**config.mk**
```make
export PLATFORM = ihp-sg13g2
export DESIGN_NAME = kt1_code_rx
export DESIGN_NICKNAME = d
export VERILOG_FILES = /design/src/rtl/kt1_code_rx_pkg.sv /design/src/rtl/kt1_code_rx_fifo2.sv /design/src/rtl/kt1_code_rx.sv
export SDC_FILE = /design/constraint.sdc
export NUM_CORES = 1
export LEC_CHECK = 0
export ABC_AREA = 1
export BUFFER_PORTS_ARGS = -buffer_cell sg13g2_buf_2
export CAP_MARGIN = 40
export CORE_MARGIN = 25
export CORE_UTILIZATION = 51
export CTS_BUF_LIST = sg13g2_buf_2
export DETAILED_ROUTE_END_ITERATION = 8
export GPL_TIMING_DRIVEN = 0
export PLACE_DENSITY = 0.78
export SYNTH_ARGS = -nofsm -noshare
export SYNTH_HDL_FRONTEND = slang
export SYNTH_SLANG_ARGS = --single-unit
```
**constraint.sdc**
```tcl
create_clock -name clk -period 1 [get_ports clk]
set_input_delay 0.2 -clock clk [delete_from_list [all_inputs] [get_ports clk]]
set_output_delay 0.2 -clock clk [all_outputs]
set_load 0.02 [all_outputs]
```
**src/rtl/kt1_code_rx_pkg.sv**
```systemverilog
// kt1_code_rx_pkg: shared KT1 constants, FIFO entry layout and word
// classification helpers. The KT1 decoder uses the same constants so that
// both ends agree on the D-word encoding.
//   KT1_PAT_AB : D word produced when B selects the AB pattern
//   KT1_IDLE   : D word produced for E=0 or A=B (no selection)
//   Entry layout {A[4], B[3], S[2:0]}
package kt1_code_rx_pkg;

    localparam int D_W     = 8;
    localparam int S_W     = 3;
    localparam int ENTRY_W = 5;

    localparam logic [D_W-1:0] KT1_PAT_AB = 8'hCC;
    localparam logic [D_W-1:0] KT1_IDLE   = 8'h00;

    localparam int ENT_A    = 4;
    localparam int ENT_B    = 3;
    localparam int ENT_S_HI = 2;
    localparam int ENT_S_LO = 0;

    typedef enum logic [1:0] {
        CLS_IDLE    = 2'd0,
        CLS_ONEHOT  = 2'd1,
        CLS_AB      = 2'd2,
        CLS_ILLEGAL = 2'd3
    } word_class_e;

    // Exactly one bit set: non-zero and clearing the lowest set bit leaves zero.
    function automatic logic is_onehot(input logic [D_W-1:0] d);
        return (d != 8'h00) && ((d & (d - 8'd1)) == 8'h00);
    endfunction

    // Index of the highest set bit; only meaningful for one-hot words.
    function automatic logic [S_W-1:0] onehot_index(input logic [D_W-1:0] d);
        logic [S_W-1:0] idx;
        idx = 3'd0;
        for (int i = 0; i < D_W; i++) begin
            if (d[i]) begin
                idx = S_W'(i);
            end else begin
                idx = idx;
            end
        end
        return idx;
    endfunction

    function automatic logic [ENTRY_W-1:0] pack_entry(input logic a,
                                                      input logic b,
                                                      input logic [S_W-1:0] s);
        return {a, b, s};
    endfunction

endpackage

```
**src/rtl/kt1_code_rx_fifo2.sv**
```systemverilog
// kt1_fifo2: 2-entry synchronous FIFO with 1-bit pointers.
//   clk, rst      : clock, synchronous active-high reset
//   push, din     : write request and data (ignored when full)
//   pop           : read request (ignored when empty)
//   dout          : head entry, forced to 0 when empty
//   full, empty   : occupancy flags
module kt1_fifo2
    import kt1_code_rx_pkg::*;
(
    input  logic               clk,
    input  logic               rst,
    input  logic               push,
    input  logic [ENTRY_W-1:0] din,
    input  logic               pop,
    output logic [ENTRY_W-1:0] dout,
    output logic               full,
    output logic               empty
);

    logic [ENTRY_W-1:0] mem_r [2];
    logic               wr_ptr_r;
    logic               rd_ptr_r;
    logic [1:0]         count_r;
    logic               push_ok_s;
    logic               pop_ok_s;

    assign full      = (count_r == 2'd2);
    assign empty     = (count_r == 2'd0);
    assign push_ok_s = push && !full;
    assign pop_ok_s  = pop && !empty;

    // Storage, pointers and occupancy; a push and pop together keep count.
    always_ff @(posedge clk) begin
        if (rst) begin
            mem_r[0] <= 5'd0;
            mem_r[1] <= 5'd0;
            wr_ptr_r <= 1'b0;
            rd_ptr_r <= 1'b0;
            count_r  <= 2'd0;
        end else begin
            if (push_ok_s) begin
                mem_r[wr_ptr_r] <= din;
                wr_ptr_r        <= ~wr_ptr_r;
            end
            if (pop_ok_s) begin
                rd_ptr_r <= ~rd_ptr_r;
            end
            case ({push_ok_s, pop_ok_s})
                2'b10:   count_r <= count_r + 2'd1;
                2'b01:   count_r <= count_r - 2'd1;
                default: count_r <= count_r;
            endcase
        end
    end

    // Head read port; empty FIFO presents zeros rather than stale data.
    always_comb begin
        dout = 5'd0;
        if (empty) begin
            dout = 5'd0;
        end else begin
            dout = mem_r[rd_ptr_r];
        end
    end

endmodule

```
**src/rtl/kt1_code_rx.sv**
```systemverilog
// kt1_code_rx: receive side of the KT1 3-to-8 decoder. Classifies D words,
// queues recovered {A,B,S} in a 2-entry FIFO, drops idle words and flags
// and counts illegal ones.
//   clk, rst            : clock, synchronous active-high reset
//   en                  : accept enable (FIFO keeps draining when low)
//   d_in, d_valid       : incoming D word; d_ready = en && !full (0 in reset)
//   out_valid/out_ready : FIFO head handshake; a_out, b_out, s_out = head
//   err                 : registered one-cycle pulse per accepted illegal word
//   clr_err             : clears err_count, wins over a same-cycle increment
//   err_count           : saturating illegal-word count
module kt1_code_rx
    import kt1_code_rx_pkg::*;
#(
    parameter int ERR_W = 8
) (
    input  logic             clk,
    input  logic             rst,
    input  logic             en,
    input  logic [7:0]       d_in,
    input  logic             d_valid,
    output logic             d_ready,
    output logic             out_valid,
    input  logic             out_ready,
    output logic             a_out,
    output logic             b_out,
    output logic [2:0]       s_out,
    output logic             err,
    input  logic             clr_err,
    output logic [ERR_W-1:0] err_count
);

    localparam logic [ERR_W-1:0] ERR_MAX = {ERR_W{1'b1}};

    word_class_e        cls_s;
    logic [ENTRY_W-1:0] entry_s;
    logic [ENTRY_W-1:0] head_s;
    logic               accept_s;
    logic               push_s;
    logic               illegal_s;
    logic               fifo_full_s;
    logic               fifo_empty_s;
    logic               err_r;
    logic [ERR_W-1:0]   err_count_r;

    assign d_ready   = en && !fifo_full_s && !rst;
    assign accept_s  = d_valid && d_ready;
    assign push_s    = accept_s && ((cls_s == CLS_ONEHOT) || (cls_s == CLS_AB));
    assign illegal_s = accept_s && (cls_s == CLS_ILLEGAL);

    // Word classifier and the entry it would push.
    always_comb begin
        cls_s   = CLS_ILLEGAL;
        entry_s = 5'd0;
        if (d_in == KT1_IDLE) begin
            cls_s = CLS_IDLE;
        end else if (d_in == KT1_PAT_AB) begin
            cls_s   = CLS_AB;
            entry_s = pack_entry(1'b0, 1'b1, 3'd0);
        end else if (is_onehot(d_in)) begin
            cls_s   = CLS_ONEHOT;
            entry_s = pack_entry(1'b1, 1'b0, onehot_index(d_in));
        end else begin
            cls_s = CLS_ILLEGAL;
        end
    end

    kt1_fifo2 u_fifo (
        .clk   (clk),
        .rst   (rst),
        .push  (push_s),
        .din   (entry_s),
        .pop   (out_ready),
        .dout  (head_s),
        .full  (fifo_full_s),
        .empty (fifo_empty_s)
    );

    assign out_valid = !fifo_empty_s;
    assign a_out     = head_s[ENT_A];
    assign b_out     = head_s[ENT_B];
    assign s_out     = head_s[ENT_S_HI:ENT_S_LO];

    // Error pulse and saturating counter; clear beats increment.
    always_ff @(posedge clk) begin
        if (rst) begin
            err_r       <= 1'b0;
            err_count_r <= {ERR_W{1'b0}};
        end else begin
            err_r <= illegal_s;
            if (clr_err) begin
                err_count_r <= {ERR_W{1'b0}};
            end else if (illegal_s && (err_count_r != ERR_MAX)) begin
                err_count_r <= err_count_r + ERR_W'(1);
            end else begin
                err_count_r <= err_count_r;
            end
        end
    end

    assign err       = err_r;
    assign err_count = err_count_r;

endmodule

```
**ihp-sg13g2_excerpts/config.mk**
```make
# From ihp-sg13g2/config.mk (excerpt)
# A value set with ?= is a default, which the design's own settings replace.
export DONT_USE_CELLS += \
sg13g2_lgcp_1 \
sg13g2_sighold \
sg13g2_slgcp_1 \
sg13g2_dfrbp_2
export MIN_ROUTING_LAYER    ?= Metal2
export MAX_ROUTING_LAYER    ?= Metal5
```
**ihp-sg13g2_excerpts/tech.lef**
```lef
# From ihp-sg13g2/lef/sg13g2_tech.lef (excerpt)
LAYER Metal2
  TYPE ROUTING ;
  DIRECTION VERTICAL ;
  PITCH 0.48 ;
  WIDTH 0.20 ;
END Metal2
LAYER Metal3
  TYPE ROUTING ;
  DIRECTION HORIZONTAL ;
  PITCH 0.42 ;
  WIDTH 0.20 ;
END Metal3
LAYER Metal4
  TYPE ROUTING ;
  DIRECTION VERTICAL ;
  PITCH 0.48 ;
  WIDTH 0.20 ;
END Metal4
LAYER Metal5
  TYPE ROUTING ;
  DIRECTION HORIZONTAL ;
  PITCH 0.42 ;
  WIDTH 0.20 ;
END Metal5
# From ihp-sg13g2/lef/sg13g2_stdcell.lef (excerpt)
SITE CoreSite
  CLASS CORE ;
  SIZE 0.48 BY 3.78 ;
END CoreSite
```
**ihp-sg13g2_excerpts/setRC.tcl**
```tcl
# From ihp-sg13g2/setRC.tcl (excerpt)
# kohm/um and pF/um, for estimates until the routed wires are extracted.
set_layer_rc -layer Metal2 -resistance 2.53519E-03 -capacitance 1.69121E-04
set_layer_rc -layer Metal3 -resistance 1.54329E-03 -capacitance 1.82832E-04
set_layer_rc -layer Metal4 -resistance 6.31424E-04 -capacitance 1.66454E-04
set_layer_rc -layer Metal5 -resistance 6.84051E-04 -capacitance 8.57431E-05
set_wire_rc -signal -resistance 2.07259E-03 -capacitance 1.73072E-04
set_wire_rc -clock -resistance 2.48603E-03 -capacitance 1.44812E-04
```
**ihp-sg13g2_excerpts/cells.lib**
```liberty
/* Excerpt of the cell library that the flow read, with its values unchanged. Cells: for some kinds
   of gate, the type with the most instances after synthesis of the first run. Some cells of the
   worst setup path after synthesis of the first run are included. Delay tables are given for some
   arcs of that path. Further tables are examples, with their first few index points only.
   Everything else is left out. */
/* ihp-sg13g2/lib/sg13g2_stdcell_typ_1p20V_25C.lib */
library (sg13g2_stdcell_typ_1p20V_25C) {
  delay_model : table_lookup;
  capacitive_load_unit (1,pf);
  leakage_power_unit : "1pW";
  time_unit : "1ns";
  voltage_unit : "1V";
  nom_temperature : 25;
  nom_voltage : 1.2;
  operating_conditions (sg13g2_stdcell_typ_1p20V_25C) {
    process : 1;
    temperature : 25;
    voltage : 1.2;
  }
  power_lut_template (POWER_7x7ds1) {
    variable_1 : input_transition_time;
    variable_2 : total_output_net_capacitance;
  }
  lu_table_template (TIMING_DELAY_7x7ds1) {
    variable_1 : input_net_transition;
    variable_2 : total_output_net_capacitance;
  }
  power_lut_template (passive_POWER_7x1ds1) {
    variable_1 : input_transition_time;
  }
  cell (sg13g2_dfrbpq_1) {
    area : 48.9888;
    cell_leakage_power : 510.516;
    pin (Q) {
      direction : "output";
      function : "IQ";
    }
    pin (CLK) {
      direction : "input";
      capacitance : 0.00276968;
      rise_capacitance : 0.00296935;
      fall_capacitance : 0.00253673;
      internal_power () {
        rise_power (passive_POWER_7x1ds1) {
          index_1 ("0.0186, 0.0966, 0.174");
          values ( \
            "0.0110468, 0.0106605, 0.0106869" \
          );
        }
      }
    }
    pin (D) {
      direction : "input";
      capacitance : 0.00141962;
      rise_capacitance : 0.00140953;
      fall_capacitance : 0.00142972;
    }
    pin (RESET_B) {
      direction : "input";
      capacitance : 0.00508666;
      rise_capacitance : 0.00509659;
      fall_capacitance : 0.00507838;
    }
    ff (IQ,IQN) {
      clear : "RESET_B'";
      clocked_on : "CLK";
      next_state : "D";
    }
  }
  cell (sg13g2_inv_1) {
    area : 5.4432;
    cell_leakage_power : 63.0032;
    pin (Y) {
      direction : "output";
      function : "!(A)";
      timing () {
        related_pin : "A";
        timing_sense : negative_unate;
        timing_type : combinational;
        cell_fall (TIMING_DELAY_7x7ds1) {
          index_1 ("0.0186, 0.0966, 0.174, 0.3294, 0.6408, 1.263, 2.5074");
          index_2 ("0.001, 0.0234, 0.039, 0.0648, 0.108, 0.18, 0.3");
          values ( \
            "0.0198838, 0.0721482, 0.106608, 0.163526, 0.258838, 0.417664, 0.68239", \
            "0.0396842, 0.11785, 0.155482, 0.21366, 0.309006, 0.467732, 0.732414", \
            "0.0504068, 0.151895, 0.196172, 0.259858, 0.357974, 0.517016, 0.781368", \
            "0.0639681, 0.20284, 0.259958, 0.33725, 0.447722, 0.613551, 0.87889", \
            "0.0825663, 0.278092, 0.355484, 0.457674, 0.59548, 0.788178, 1.07181", \
            "0.10692, 0.382434, 0.493138, 0.633677, 0.820791, 1.06594, 1.40599", \
            "0.138582, 0.518518, 0.678865, 0.883179, 1.1421, 1.4823, 1.92415" \
          );
        }
      }
    }
    pin (A) {
      direction : "input";
      capacitance : 0.00286745;
      rise_capacitance : 0.0029192;
      fall_capacitance : 0.00281571;
    }
  }
  cell (sg13g2_nand2_1) {
    area : 7.2576;
    cell_leakage_power : 81.2456;
    pin (Y) {
      direction : "output";
      function : "!(A*B)";
      internal_power () {
        related_pin : "B";
        rise_power (POWER_7x7ds1) {
          index_1 ("0.0186, 0.0966, 0.174");
          index_2 ("0.001, 0.0234");
          values ( \
            "0.00191815, 0.00206323", \
            "0.00176814, 0.00192937", \
            "0.00188254, 0.00186873" \
          );
        }
      }
    }
    pin (A) {
      direction : "input";
      capacitance : 0.00288593;
      rise_capacitance : 0.00292764;
      fall_capacitance : 0.00284422;
    }
    pin (B) {
      direction : "input";
      capacitance : 0.00297812;
      rise_capacitance : 0.00309603;
      fall_capacitance : 0.0028602;
    }
  }
  cell (sg13g2_nand2_2) {
    area : 10.8864;
    pin (Y) {
      direction : "output";
      function : "!(A*B)";
      timing () {
        related_pin : "A";
        timing_sense : negative_unate;
        timing_type : combinational;
        cell_fall (TIMING_DELAY_7x7ds1) {
          index_1 ("0.0186, 0.0966, 0.174, 0.3294, 0.6408, 1.263, 2.5074");
          index_2 ("0.001, 0.0468, 0.078, 0.1296, 0.216, 0.36, 0.6");
          values ( \
            "0.027759, 0.128487, 0.194985, 0.3049, 0.488909, 0.795165, 1.30555", \
            "0.0486642, 0.169885, 0.237191, 0.347275, 0.531201, 0.837848, 1.34838", \
            "0.0604594, 0.205843, 0.277278, 0.388975, 0.572965, 0.879277, 1.39052", \
            "0.0763355, 0.262417, 0.345925, 0.467489, 0.655471, 0.962134, 1.4726", \
            "0.099341, 0.346731, 0.452737, 0.598365, 0.809961, 1.12933, 1.64114", \
            "0.131764, 0.467953, 0.607116, 0.796369, 1.05556, 1.42464, 1.97195", \
            "0.178595, 0.631576, 0.82412, 1.07624, 1.41814, 1.88283, 2.53313" \
          );
        }
      }
    }
    pin (A) {
      direction : "input";
      capacitance : 0.00559162;
      rise_capacitance : 0.00568422;
      fall_capacitance : 0.00549903;
    }
    pin (B) {
      direction : "input";
      capacitance : 0.00571313;
      rise_capacitance : 0.00595231;
      fall_capacitance : 0.00547395;
    }
  }
  cell (sg13g2_nor2b_2) {
    area : 12.7008;
    pin (Y) {
      direction : "output";
      function : "!(A+!B_N)";
      timing () {
        related_pin : "A";
        timing_sense : negative_unate;
        timing_type : combinational;
        cell_rise (TIMING_DELAY_7x7ds1) {
          index_1 ("0.0186, 0.0966, 0.174, 0.3294, 0.6408, 1.263, 2.5074");
          index_2 ("0.001, 0.0468, 0.078, 0.1296, 0.216, 0.36, 0.6");
          values ( \
            "0.0307219, 0.166918, 0.257092, 0.405377, 0.653767, 1.06762, 1.75655", \
            "0.0513053, 0.202243, 0.292557, 0.441398, 0.690123, 1.10406, 1.79484", \
            "0.0617032, 0.235822, 0.327424, 0.476224, 0.724669, 1.13937, 1.82792", \
            "0.0761514, 0.293664, 0.394833, 0.548381, 0.797729, 1.21153, 1.90119", \
            "0.0947806, 0.380969, 0.505954, 0.681406, 0.944173, 1.36145, 2.05083", \
            "0.118572, 0.500238, 0.662401, 0.883606, 1.19224, 1.64553, 2.34493", \
            "0.148311, 0.654464, 0.874507, 1.16672, 1.56439, 2.11179, 2.89584" \
          );
        }
      }
    }
    pin (A) {
      direction : "input";
      capacitance : 0.00567165;
      rise_capacitance : 0.00582798;
      fall_capacitance : 0.00551533;
    }
    pin (B_N) {
      direction : "input";
      capacitance : 0.00268047;
      rise_capacitance : 0.00272502;
      fall_capacitance : 0.00263592;
    }
  }
}
```
After elaboration in Yosys (flattened, before gate mapping)
Memory sizes are Yosys's and may differ from the RTL's. A register that Yosys moved wholly into a read port is not among the register bits.
Index checks and enable logic that the tools add are counted.
- equal/unequal tests: 8
- bitwise logic cells: 3
- muxes and demuxes: 25
- add/subtract/negate cells: 4
- reduce and logical (&&, ||, !) cells: 20
- operator list (operator ; number):
    $mux 5 ; 5
    $mux 3 ; 6
    $logic_not 8->1 ; 2
    $mux 1 ; 10
    $logic_and 1x1->1 ; 9
    $add 8x1->8 const B ; 1
    $and 8x8->8 ; 1
    $eq 2x2->1 const B ; 4
    $eq 8x8->1 const B ; 1
    $ne 8x8->1 const B ; 1
    $reduce_bool 8->1 ; 1
    $sub 8x1->8 const B ; 1
    $mux 2 ; 3
    $reduce_or 5->1 ; 1
    $eq 2x1->1 const B ; 2
    $pmux 2 s2 ; 1
    $logic_not 1->1 ; 3
    $add 2x1->2 const B ; 1
    $logic_not 2->1 ; 1
    $not 1->1 ; 2
    $reduce_bool 2->1 ; 1
    $reduce_or 2->1 ; 1
    $sub 2x1->2 const B ; 1
    $logic_or 1x1->1 ; 1
- memories kept: 1
- logic and storage cells: 66
- input port bits: 14
- RAM bits: 10
- flip-flop bits (word level): 13
- memory list (name ; words ; bits a word ; rd ports ; clocked after memory_dff ; wr ports ; line ; source):
    u_fifo.mem_r ; 2 ; 5 ; 1 ; 1 ; 2 ; kt1_code_rx_fifo2.sv:20 ; logic [ENTRY_W-1:0] mem_r [2];

Logic depth before layout (Yosys ltp)
Gate-level depths: netlist of the first run.
- depth after elaboration: 16
- gate-level depth with buffers: 12
- depth with buffers taken out: 12

Cells and area by module
A second synthesis of the first run with hierarchy kept.
- cells, all modules: 200
- area, all modules: 2690.8 um^2
- modules (own cells, without submodules) (module ; cells an instance ; seq. area each (um^2) ; area each (um^2) ; times used):
    kt1_fifo2 ; 94 ; 734.8 ; 1431.6 ; 1
    kt1_code_rx ; 106 ; 440.9 ; 1259.2 ; 1

Least setup slack after synthesis of the first run
No wires, ideal clock.
- path kind: flip-flop to flip-flop
- from: register err_count_r[0], in the netlist err_count[0]
- to: register err_count_r[3], in the netlist err_count[3]
- setup slack: -0.162 ns
- data required time: 0.874 ns
- library setup time: 0.126 ns
- data arrival time: 1.036 ns
- cell stages (with the launch flop): 12
- cell sequence: dfrbpq_1 nand2_2 nor2b_2 inv_1 nor2_2 nand2_2 nor2b_2 and2_1 nand2_1 nand2_2 nor3_1 nor3_2
- longest elaborated chain between the ends: 2
- elaborated cells between the ends (all ways): 3
- classes of those cells: 1 x add/sub; 1 x eq/ne; 1 x reduce/logical
- ends and longest elaborated chain (item ; line ; source):
    start: declaration ; kt1_code_rx.sv:43 ; logic [ERR_W-1:0] err_count_r;
    start signal: assignment ; kt1_code_rx.sv:87 ; err_count_r <= {ERR_W{1'b0}};
    start signal: assignment ; kt1_code_rx.sv:91 ; err_count_r <= {ERR_W{1'b0}};
    start signal: assignment ; kt1_code_rx.sv:93 ; err_count_r <= err_count_r + ERR_W'(1);
    branches (longest 2 deep; another with $add 8x1->8) ; - ;
Several ways; the timed one is not identified.
A chain may end at the register's enable or synchronous reset.

Worst setup path after layout of the first run
Ends and elaborated chain as after synthesis.

The excerpt's cells in the synthesized netlist of the first run
- cells by type (cell ; number ; total area (um^2)):
    nand2_1 ; 26 ; 188.7
    inv_1 ; 25 ; 136.1
    dfrbpq_1 ; 24 ; 1175.7
    nand2_2 ; 11 ; 119.8
    nor2b_2 ; 4 ; 50.8
    types not in the excerpt (18) ; 83 ; 800.2
    all cells ; 173 ; 2471.2

Worst setup path after synthesis of the first run, arc by arc
No wires, ideal clock.
- path kind: flip-flop to flip-flop
- clock arrival at the launching flip-flop: 0.0000 ns
- arc by arc (cell ; arc ; edges ; input slew (ns) ; load (pF) ; cell delay (ns) ; output arrival (ns)):
    dfrbpq_1 ; CLK->Q ; rise->rise ; 0.0000 ; 0.0314 ; 0.2347 ; 0.2347
    nand2_2 ; A->Y ; rise->fall ; 0.1352 ; 0.0116 ; 0.0854 ; 0.3202
    nor2b_2 ; A->Y ; fall->rise ; 0.0654 ; 0.0091 ; 0.0687 ; 0.3888
    inv_1 ; A->Y ; rise->fall ; 0.0631 ; 0.0118 ; 0.0634 ; 0.4523
    nor2_2 ; B->Y ; fall->rise ; 0.0496 ; 0.0109 ; 0.0718 ; 0.5240
    nand2_2 ; A->Y ; rise->fall ; 0.0672 ; 0.0106 ; 0.0645 ; 0.5886
    nor2b_2 ; A->Y ; fall->rise ; 0.0574 ; 0.0056 ; 0.0555 ; 0.6441
    and2_1 ; A->X ; rise->rise ; 0.0484 ; 0.0083 ; 0.1012 ; 0.7453
    nand2_1 ; A->Y ; rise->fall ; 0.0487 ; 0.0055 ; 0.0592 ; 0.8044
    nand2_2 ; B->Y ; fall->rise ; 0.0534 ; 0.0361 ; 0.0923 ; 0.8967
    nor3_1 ; C->Y ; rise->fall ; 0.0903 ; 0.0058 ; 0.0606 ; 0.9574
    nor3_2 ; A->Y ; fall->rise ; 0.0405 ; 0.0014 ; 0.0787 ; 1.0360
- data arrival time: 1.0360 ns
- data required time: 0.8738 ns
- setup slack: -0.1622 ns

==> impl_metrics.json, run 1 <==
{
  "r2r-end": "err_count[3]",
  "rsz0062_at_grt": "yes",
  "crit_end": "err_count[3]",
  "final_layout_size_suffix_gt1_share_pct": 36.23,
  "wl_metal4_um": 115,
  "startpoint_type": "flop",
  "finalSetupTns_ps": -1678,
  "clock_sinks": 24,
  "grt_max_degree": 9,
  "synth_seq_area_share_pct": 47.58,
  "clk_pin_slew_ps": 60,
  "first_pass_iters": 4,
  "setup_violations": 24,
  "synth_flop_cell": "dfrbpq_1",
  "die_y_um": 119.6,
  "drt_iter0_drc": 57,
  "fin_nets": 278,
  "period_share_pct": 111.1,
  "synth_comb_area_leader": "simple AND/OR/NAND/NOR gates",
  "reg2regPathDepth": 12,
  "placedCellCount": 225,
  "drv_cap": 0,
  "layout_min_cycle_time_ps": 1111,
  "status": "finished with violations",
  "drc": 0,
  "synth_most_common_cell": "nand2_1",
  "wl_per_cell_um": 17.93,
  "cpMostUsedCell": "nand2_2",
  "synth.area.mux_share_pct": 0,
  "dp.final_hpwl_um": 3488,
  "cts_buffers": 5,
  "wl_metal3_um": 1709,
  "crit_buf_inv": 2,
  "path_class": "flop to flop",
  "ios": 30,
  "grt_pass1_vias": 1255,
  "timing.final.max_slew_violations": 0,
  "final_util_pct": 71.91,
  "grt-ovfl-total": 0,
  "die_w_um": 119.6,
  "path_cells": "nand2_2 > nor2b_2 > inv_2 > nor2_2 > nand2_2 > nor2b_2 > and2_2 > nand2_2 > nand2_2 > inv_4 > a21oi_2 > nor3_2",
  "die-area_mm2": 0.01431,
  "avgSynthCellArea_um2": 14.28,
  "cts_tree": "done",
  "via_per_inst": 4.792,
  "total_power_mw": 1.929,
  "r2r_slack_ps": -110,
  "ys_top_cells_by_count": "nand2_1 (26), inv_1 (25), dfrbpq_1 (24), o21ai_1 (18), nor2_1 (15)",
  "cp_num_cells": 12,
  "end_kind": "flop",
  "grt_pass1_wl_um": 7495,
  "netlist_area_mm2": 0.002471,
  "track_usage_pct": 4.821,
  "synth-simple-area-share_pct": 29.30,
  "yosys-top-cells-area": "dfrbpq_1 (48%), nand2_1 (7.6%), o21ai_1 (6.6%), inv_1 (5.5%), a21oi_1 (5.1%)",
  "num_rows": 18,
  "instances_no_fill": 265,
  "clk_latency_ps": 210,
  "cts_buffer_depth": 2,
  "max_slew_margin_pct": 93.48,
  "yosysUniqueCellTypes": 23,
  "drv_fanout": 0,
  "ir_worst_vdd_v": 0.007420,
  "fin_skew_ps": 5.958,
  "drtAntennaViolNets": 0,
  "max_slew.worst_pin.slew_ps": 163.4,
  "synthCells": 173,
  "powerDensity_mw_per_mm2": 570.3,
  "place.gp.congestion": 0.4944,
  "ys_seq_elements": 24,
  "hold_viol": 0,
  "antenna_found_initial": 0,
  "crit_slowest_cell": "dfrbpq_2",
  "synth-xor-area-share_pct": 2.349,
  "cp_slowest_stage_delay_ps": 210,
  "dp_worst_setup_slack_ps": -301.5,
  "root_buffer": "buf_2",
  "synth_area_leader_cell": "dfrbpq_1",
  "r2r-start": "err_count[0]",
  "yosys_warnings": 1,
  "crit_start": "err_count[0]",
  "crit_family": "simple AND/OR/NAND/NOR gates",
  "arrival_ps": 1200,
  "core_area_mm2": 0.004703,
  "start_util_pct": 52.55,
  "timing.fmax_ghz": 0.9004,
  "vias": 1270,
  "portBuffers": 29,
  "fin_ws_ps": -110.7,
  "routed_wl_um": 4752,
  "synth-compound-area-share_pct": 13.51,
  "nWellTaps": 0,
  "worst_ep_required_time_ps": 1090,
  "violations": "negative setup slack",
  "htree_levels": 2,
  "num_antenna_cells": 0,
  "hold_class": "primary input to flop",
  "wl_metal2_um": 2927,
  "postCtsHoldBufs": 0,
  "worstPathMaxFanout": 8,
  "synth_top_area_share_pct": 47.58,
  "syn_to_final_growth_pct": 36.86,
  "p_leak_nw": 100.0
}
==> report_power, final <==
| part | internal (mW) | switching, mW | total [mW] |
|---|---|---|---|
| Combinational | 0.104 | 0.137 | 0.241 |
| Clock | 0.157 | 0.194 | 0.351 |
| Sequential | 1.32 | 0.0140 | 1.34 |
==> metal layers <==
| metal | GRT usage [%] | share of wire [%] |
|---|---|---|
| Metal4 | 0.3334 | 2.4 |
| Metal2 | 13.67 | 62 |
| Metal3 | 6.256 | 36 |
| Metal5 | 0 | 0 |
==> cell families (layout without fill, tap and decap cells) <==
kind of cell / after synthesis / after routing
xor gates and xnor gates: 4 / 4
other: 1 / 24
DFF: 24 / 24
buffers and inverters: 29 / 98
and+or+nand+nor: 80 / 80
AOI/OAI and AO/OA: 35 / 35
==> cell type report <==
cell class	count	area, um2
fillers	241	1321
repair buffers	61	596.9
inverters	29	190.5
flip-flops and latches	24	1187
tie cells	24	174.2
clock buffers	8	72.58
multi-input cells	119	1161
==> per-stage QoR <==
| stage | hold slack (ps) | cell area [um2] |
|---|---|---|
| 4_1_cts | 185.1 | 3319 |
| 3_3_place_gp | 275.1 | 2927 |
| 3_5_place_dp | 277.7 | 2927 |
| 6_report | 189.6 | 3382 |
| 5_1_grt | 179.5 | 3382 |
| 2_1_floorplan | 255.9 | 2664 |
==> how the worst min path moves through the flow <==
stage	cells past startpoint	start	slack, ps	to
4_1_cts	2	rst	190	u_fifo.count_r[0]
6_report	2	rst	190	u_fifo.count_r[0]
5_1_grt	2	rst	180	u_fifo.count_r[0]
3_5_place_dp	2	err_count[2]	280	err_count[2]
2_1_floorplan	1	rst	260	u_fifo.count_r[0]
3_3_place_gp	2	err_count[2]	280	err_count[2]
==> timing repair <==
item	4_1_cts	5_1_grt
gates resized for setup	15	10
setup endpoints to repair	25	29
pin swaps	20	11
setup buffers	29	7
endpoints found under the hold margin	0	0
==> cells in the final DEF, fill, tap and decap left out, drive strengths merged <==
cell type,count
buf,69
nand2,37
inv,29
tiehi,24
dfrbpq,24
nor2,24
o21ai,18
a21oi,16
nor2b,8
nor3,4
nand3,3
xnor2,3
and2,2
a221oi,1
nor4,1
xor2,1
nand4,1
==> flip-flops by register name (all words and copies together) (netlist names), named ones only <==
signal,flops
u_fifo.wr_ptr_r,1
u_fifo.rd_ptr_r,1
u_fifo.mem_r,10
err,1
u_fifo.count_r,2
err_count,8
(Power assumes the default switching activity.)
==> run 2, diff against run 1 <==
REMOVE_ABC_BUFFERS = 1   (was unset)
SETUP_SLACK_MARGIN = 0.4   (was unset)
==> run 2 against run 1 <==
Against the previous run:
- the flow still finishes with violations (negative setup slack)
- fmax down 8.6%
- critical path depth unchanged
- cell count up 8.7%
- first-iteration DRC count up 30%
- critical endpoint is now err_count[0]
- largest power group unchanged
- highest routed layer is now Metal5
==> impl_metrics.json, run 2 (synthesized netlist as in run 1, its figures left out) <==
{
  "internal-power_mw": 1.619,
  "placedCellCount": 225,
  "die_y_um": 119.6,
  "htree_levels": 2,
  "core_area_mm2": 0.004703,
  "layout_min_cycle_time_ps": 1216,
  "cts_buffer_depth": 2,
  "cts_tree": "done",
  "max_slew.worst_pin.slew_ps": 171.2,
  "start_util_pct": 52.55,
  "track_usage_pct": 5.819,
  "grt_pass1_wl_um": 8892,
  "fin_area_mm2": 0.003807,
  "dp_worst_setup_slack_ps": -360.7,
  "fill_cells": 189,
  "wl_per_cell_um": 20.90,
  "postCtsHoldBufs": 0,
  "wl_metal4_um": 419,
  "largest_reg_flops": 10,
  "via_per_inst": 5.365,
  "period_share_pct": 121.6,
  "grt-ovfl-total": 0,
  "ios": 30,
  "final_common_cell": "buf_2",
  "drv_cap": 0,
  "status": "finished with violations",
  "syn_to_final_growth_pct": 54.04,
  "place.gp.congestion": 0.4875,
  "startpoint_type": "flop",
  "rsz0062_at_grt": "yes",
  "clk_latency_ps": 200,
  "root_buffer": "buf_2",
  "layout_common_cells": "buf_2 (39), buf_1 (37), tiehi (24)",
  "combPwrFrac_pct": 18.3,
  "portBuffers": 29,
  "multi_input_area_mm2": 0.001167,
  "drtAntennaViolNets": 0,
  "fin_nets": 304,
  "max_slew_margin_pct": 93.17,
  "die-area_mm2": 0.01431,
  "final_layout_size_suffix_gt1_share_pct": 40.63,
  "ir_worst_vdd_v": 0.009351,
  "drc": 0,
  "power_frac_clock_pct": 14.9,
  "net-switching-power_uw": 386.6,
  "wl_metal3_um": 2119,
  "holdWs_ps": 200.5,
  "routed_wl_um": 6020,
  "cts_buffers": 5,
  "dp.final_hpwl_um": 3528,
  "timing.final.max_slew_violations": 0,
  "violations": "negative setup slack",
  "final_util_pct": 80.94,
  "timing.fmax_ghz": 0.8226,
  "p_seq_share_pct": 66.8,
  "antenna_found_initial": 0,
  "p_leak_nw": 89.39,
  "worstPathMaxFanout": 8,
  "fin_skew_ps": 6.157,
  "setup_violations": 27,
  "worst_ep_required_time_ps": 1080,
  "grt_max_degree": 9,
  "nWellTaps": 0,
  "drt_iter0_drc": 74,
  "arrival_ps": 1300,
  "num_rows": 18,
  "hold_viol": 0,
  "clk_pin_slew_ps": 70,
  "regMostFlops": "u_fifo.mem_r",
  "num_antenna_cells": 0,
  "first_pass_iters": 4,
  "grt_pass1_vias": 1402,
  "die_w_um": 119.6,
  "path_class": "flop to flop",
  "end_kind": "flop",
  "drv_fanout": 0,
  "post_dp_cell_area_mm2": 0.002901,
  "vias": 1545,
  "finalSetupTns_ps": -3100,
  "powerDensity_mw_per_mm2": 526.8,
  "regArea_mm2": 0.001198,
  "p_sw_share_pct": 19.28,
  "total_power_mw": 2.005,
  "instances_no_fill": 288,
  "hold_class": "primary input to flop",
  "fin_ws_ps": -215.7,
  "clock_sinks": 24,
  "wl_metal2_um": 3459
}
run 2: routing by layer:
layer	GRT usage, %	share of wire [%]
Metal2	16.67	57
Metal3	7.396	35
Metal4	0.4335	7.0
Metal5	0	0.37
run 2: worst paths after layout:
kind / startpoint / end / slack [ps] / cells after the start
min: rst / u_fifo.count_r[0] / 200 / 2
min reg2reg: u_fifo.mem_r[0][1] / u_fifo.mem_r[0][1] / 300 / 2
max reg2reg: err_count[0] / err_count[0] / -220 / 12
max: err_count[0] / err_count[0] / -220 / 12
run 2: what timing repair did:
action                                  4_1_cts  5_1_grt
endpoints found under the setup margin       40       40
pin swaps                                    21       16
gates resized for setup                      46       27
setup buffers                                45       13
run 2: worst max-delay path, cell delays in order, from the launching register on:
cell and delay, ps:
dfrbpq_2 210, nand2_2 70, nor2b_2 60, buf_1 90, inv_2 30, nor2_2 70, nand2_2 70, nor2b_2 60
and2_1 110, nand2_2 50, nand2_2 100, nor2b_2 60, nor3_2 100
run 2: power by group through the flow:
stage / clock network (mW) / logic, mW / registers [mW]
floorplan: 0 / 0.115 / 1.36
global placement: 0 / 0.176 / 1.36
detailed placement: 0 / 0.178 / 1.36
CTS: 0.308 / 0.304 / 1.34
global route: 0.340 / 0.396 / 1.34
finish: 0.300 / 0.367 / 1.34
run 2: area by class of cell:
type | count | area share [%]
Inverter | 29 | 5.338
Timing Repair Buffer | 87 | 26.79
Tie cell | 24 | 4.576
Sequential cell | 24 | 31.46
Clock buffer | 5 | 1.192
Multi-Input combinational cell | 119 | 30.65
==> run 3, diff against run 2 <==
CORE_UTILIZATION = 55   (was 51)
PLACE_DENSITY = 0.8   (was 0.78)
clock period = 1.4 ns   (was 1 ns; I/O delays follow)
==> run 3 against run 2 <==
Against the previous run:
- sequential cell count did not move
- via count grew 3.3%
- total power fell by 31%
- combinational power shrank 43%
- the run now ends clean
- clock power shrank 28%
==> impl_metrics.json, run 3 (synthesized netlist as in run 1, its figures left out) <==
{
  "routed_wl_um": 6606,
  "final_layout_size_suffix_gt1_share_pct": 39.01,
  "multi_input_area_mm2": 0.001236,
  "wl_per_cell_um": 23.43,
  "grt_pass1_vias": 1471,
  "grt_max_degree": 9,
  "via_per_inst": 5.660,
  "die-area_mm2": 0.01370,
  "finalSetupTns_ps": 0,
  "num_antenna_cells": 0,
  "drv_cap": 0,
  "fill_cells": 144,
  "regMostFlops": "u_fifo.mem_r",
  "hold_viol": 0,
  "clk_latency_ps": 210,
  "layout_min_cycle_time_ps": 1247,
  "clock_sinks": 24,
  "dp.final_hpwl_um": 3719,
  "largest_reg_flops": 10,
  "fin_area_mm2": 0.003672,
  "end_kind": "flop",
  "max_slew.worst_pin.slew_ps": 187.2,
  "drt_iter0_drc": 154,
  "ir_worst_vdd_v": 0.002247,
  "grt-ovfl-total": 0,
  "first_pass_iters": 4,
  "arrival_ps": 1350,
  "postCtsHoldBufs": 0,
  "portBuffers": 29,
  "timing.fmax_ghz": 0.8019,
  "worst_ep_required_time_ps": 1500,
  "clk_pin_slew_ps": 80,
  "cts_tree": "done",
  "die_y_um": 117.0,
  "setup_violations": 0,
  "path_class": "primary input to flop",
  "syn_to_final_growth_pct": 48.61,
  "fin_skew_ps": 10.56,
  "p_leak_nw": 68.06,
  "status": "finished, final reports clean",
  "drc": 0,
  "placedCellCount": 225,
  "final_common_cell": "buf_1",
  "timing.final.max_slew_violations": 0,
  "layout_common_cells": "buf_1 (47), buf_2 (29), tiehi (24)",
  "hold_class": "primary input to flop",
  "instances_no_fill": 282,
  "regArea_mm2": 0.001187,
  "antenna_found_initial": 0,
  "fin_ws_ps": 153.0,
  "startpoint_type": "primary input",
  "nWellTaps": 0,
  "rsz0062_at_grt": "yes",
  "ios": 30,
  "drtAntennaViolNets": 0,
  "place.gp.congestion": 0.5164,
  "post_dp_cell_area_mm2": 0.002901,
  "root_buffer": "buf_2",
  "cts_buffers": 5,
  "die_w_um": 117.0,
  "start_util_pct": 58.06,
  "dp_worst_setup_slack_ps": -30.29,
  "num_rows": 17,
  "drv_fanout": 0,
  "cts_buffer_depth": 2,
  "vias": 1596,
  "period_share_pct": 89.07,
  "max_slew_margin_pct": 92.53,
  "core_area_mm2": 0.004257,
  "worstPathMaxFanout": 5,
  "track_usage_pct": 6.107,
  "total_power_mw": 1.385,
  "fin_nets": 298,
  "powerDensity_mw_per_mm2": 377.1,
  "htree_levels": 2,
  "grt_pass1_wl_um": 9223
}
==> run 3: area by class of cell <==
cell class                      count  share of cell area, %
Tie cell                           24                  4.743
Sequential cell                    24                  32.31
Clock buffer                        5                  1.235
Timing Repair Buffer               81                  22.83
Multi-Input combinational cell    119                  33.65
Inverter                           29                  5.237
==> run 3: layer usage <==
layer / part of all wire, % / vias to the layer above / GRT usage [%] / routed length (um)
Metal1: - / 761 / - / -
Metal2: 54 / 738 / 17.36 / 3597
Metal3: 37 / 97 / 8.003 / 2418
Metal4: 8.9 / 0 / 0.2369 / 590
Metal5: 0 / - / 0 / 0
==> run 3: per-stage QoR <==
stage / hold slack (ps) / util [%]
after floorplan: 262.3 / -
after global placement: 276.4 / 68.16
after detailed placement: 286.0 / 68.16
after CTS: 270.2 / 80.90
after global routing: 233.6 / 86.27
final: 246.3 / 86.27
==> run 3: power breakdown <==
group / switching (mW) / total [mW] / internal [mW]
clock network: 0.145 / 0.217 / 0.0717
registers: 0.0125 / 0.957 / 0.944
logic: 0.115 / 0.211 / 0.0961
==> run 3: final timing paths <==
path	from	end	slack, ps	cells after the start
min reg2reg	u_fifo.mem_r[1][0]	u_fifo.mem_r[1][0]	310	2
max reg2reg	err_count[0]	err_count[3]	180	12
min	rst	u_fifo.count_r[0]	250	2
max	d_in[2]	u_fifo.count_r[0]	150	13
==> run 3: repair_timing <==
action,in CTS,in global routing
pin swaps,25,21
gates resized for setup,36,21
setup buffers,42,10
endpoints found under the setup margin,28,27
==> run 3: worst max-delay path, stage by stage <==
cell and delay [ps]:
buf_8 60, nand2_1 70, nand2_2 70, nor2_2 70, nand2_2 60, nor2b_2 80
nand2_2 70, nand2_2 60, nand2_2 120, buf_1 110, xnor2_1 100, xnor2_1 120
nor2_1 60
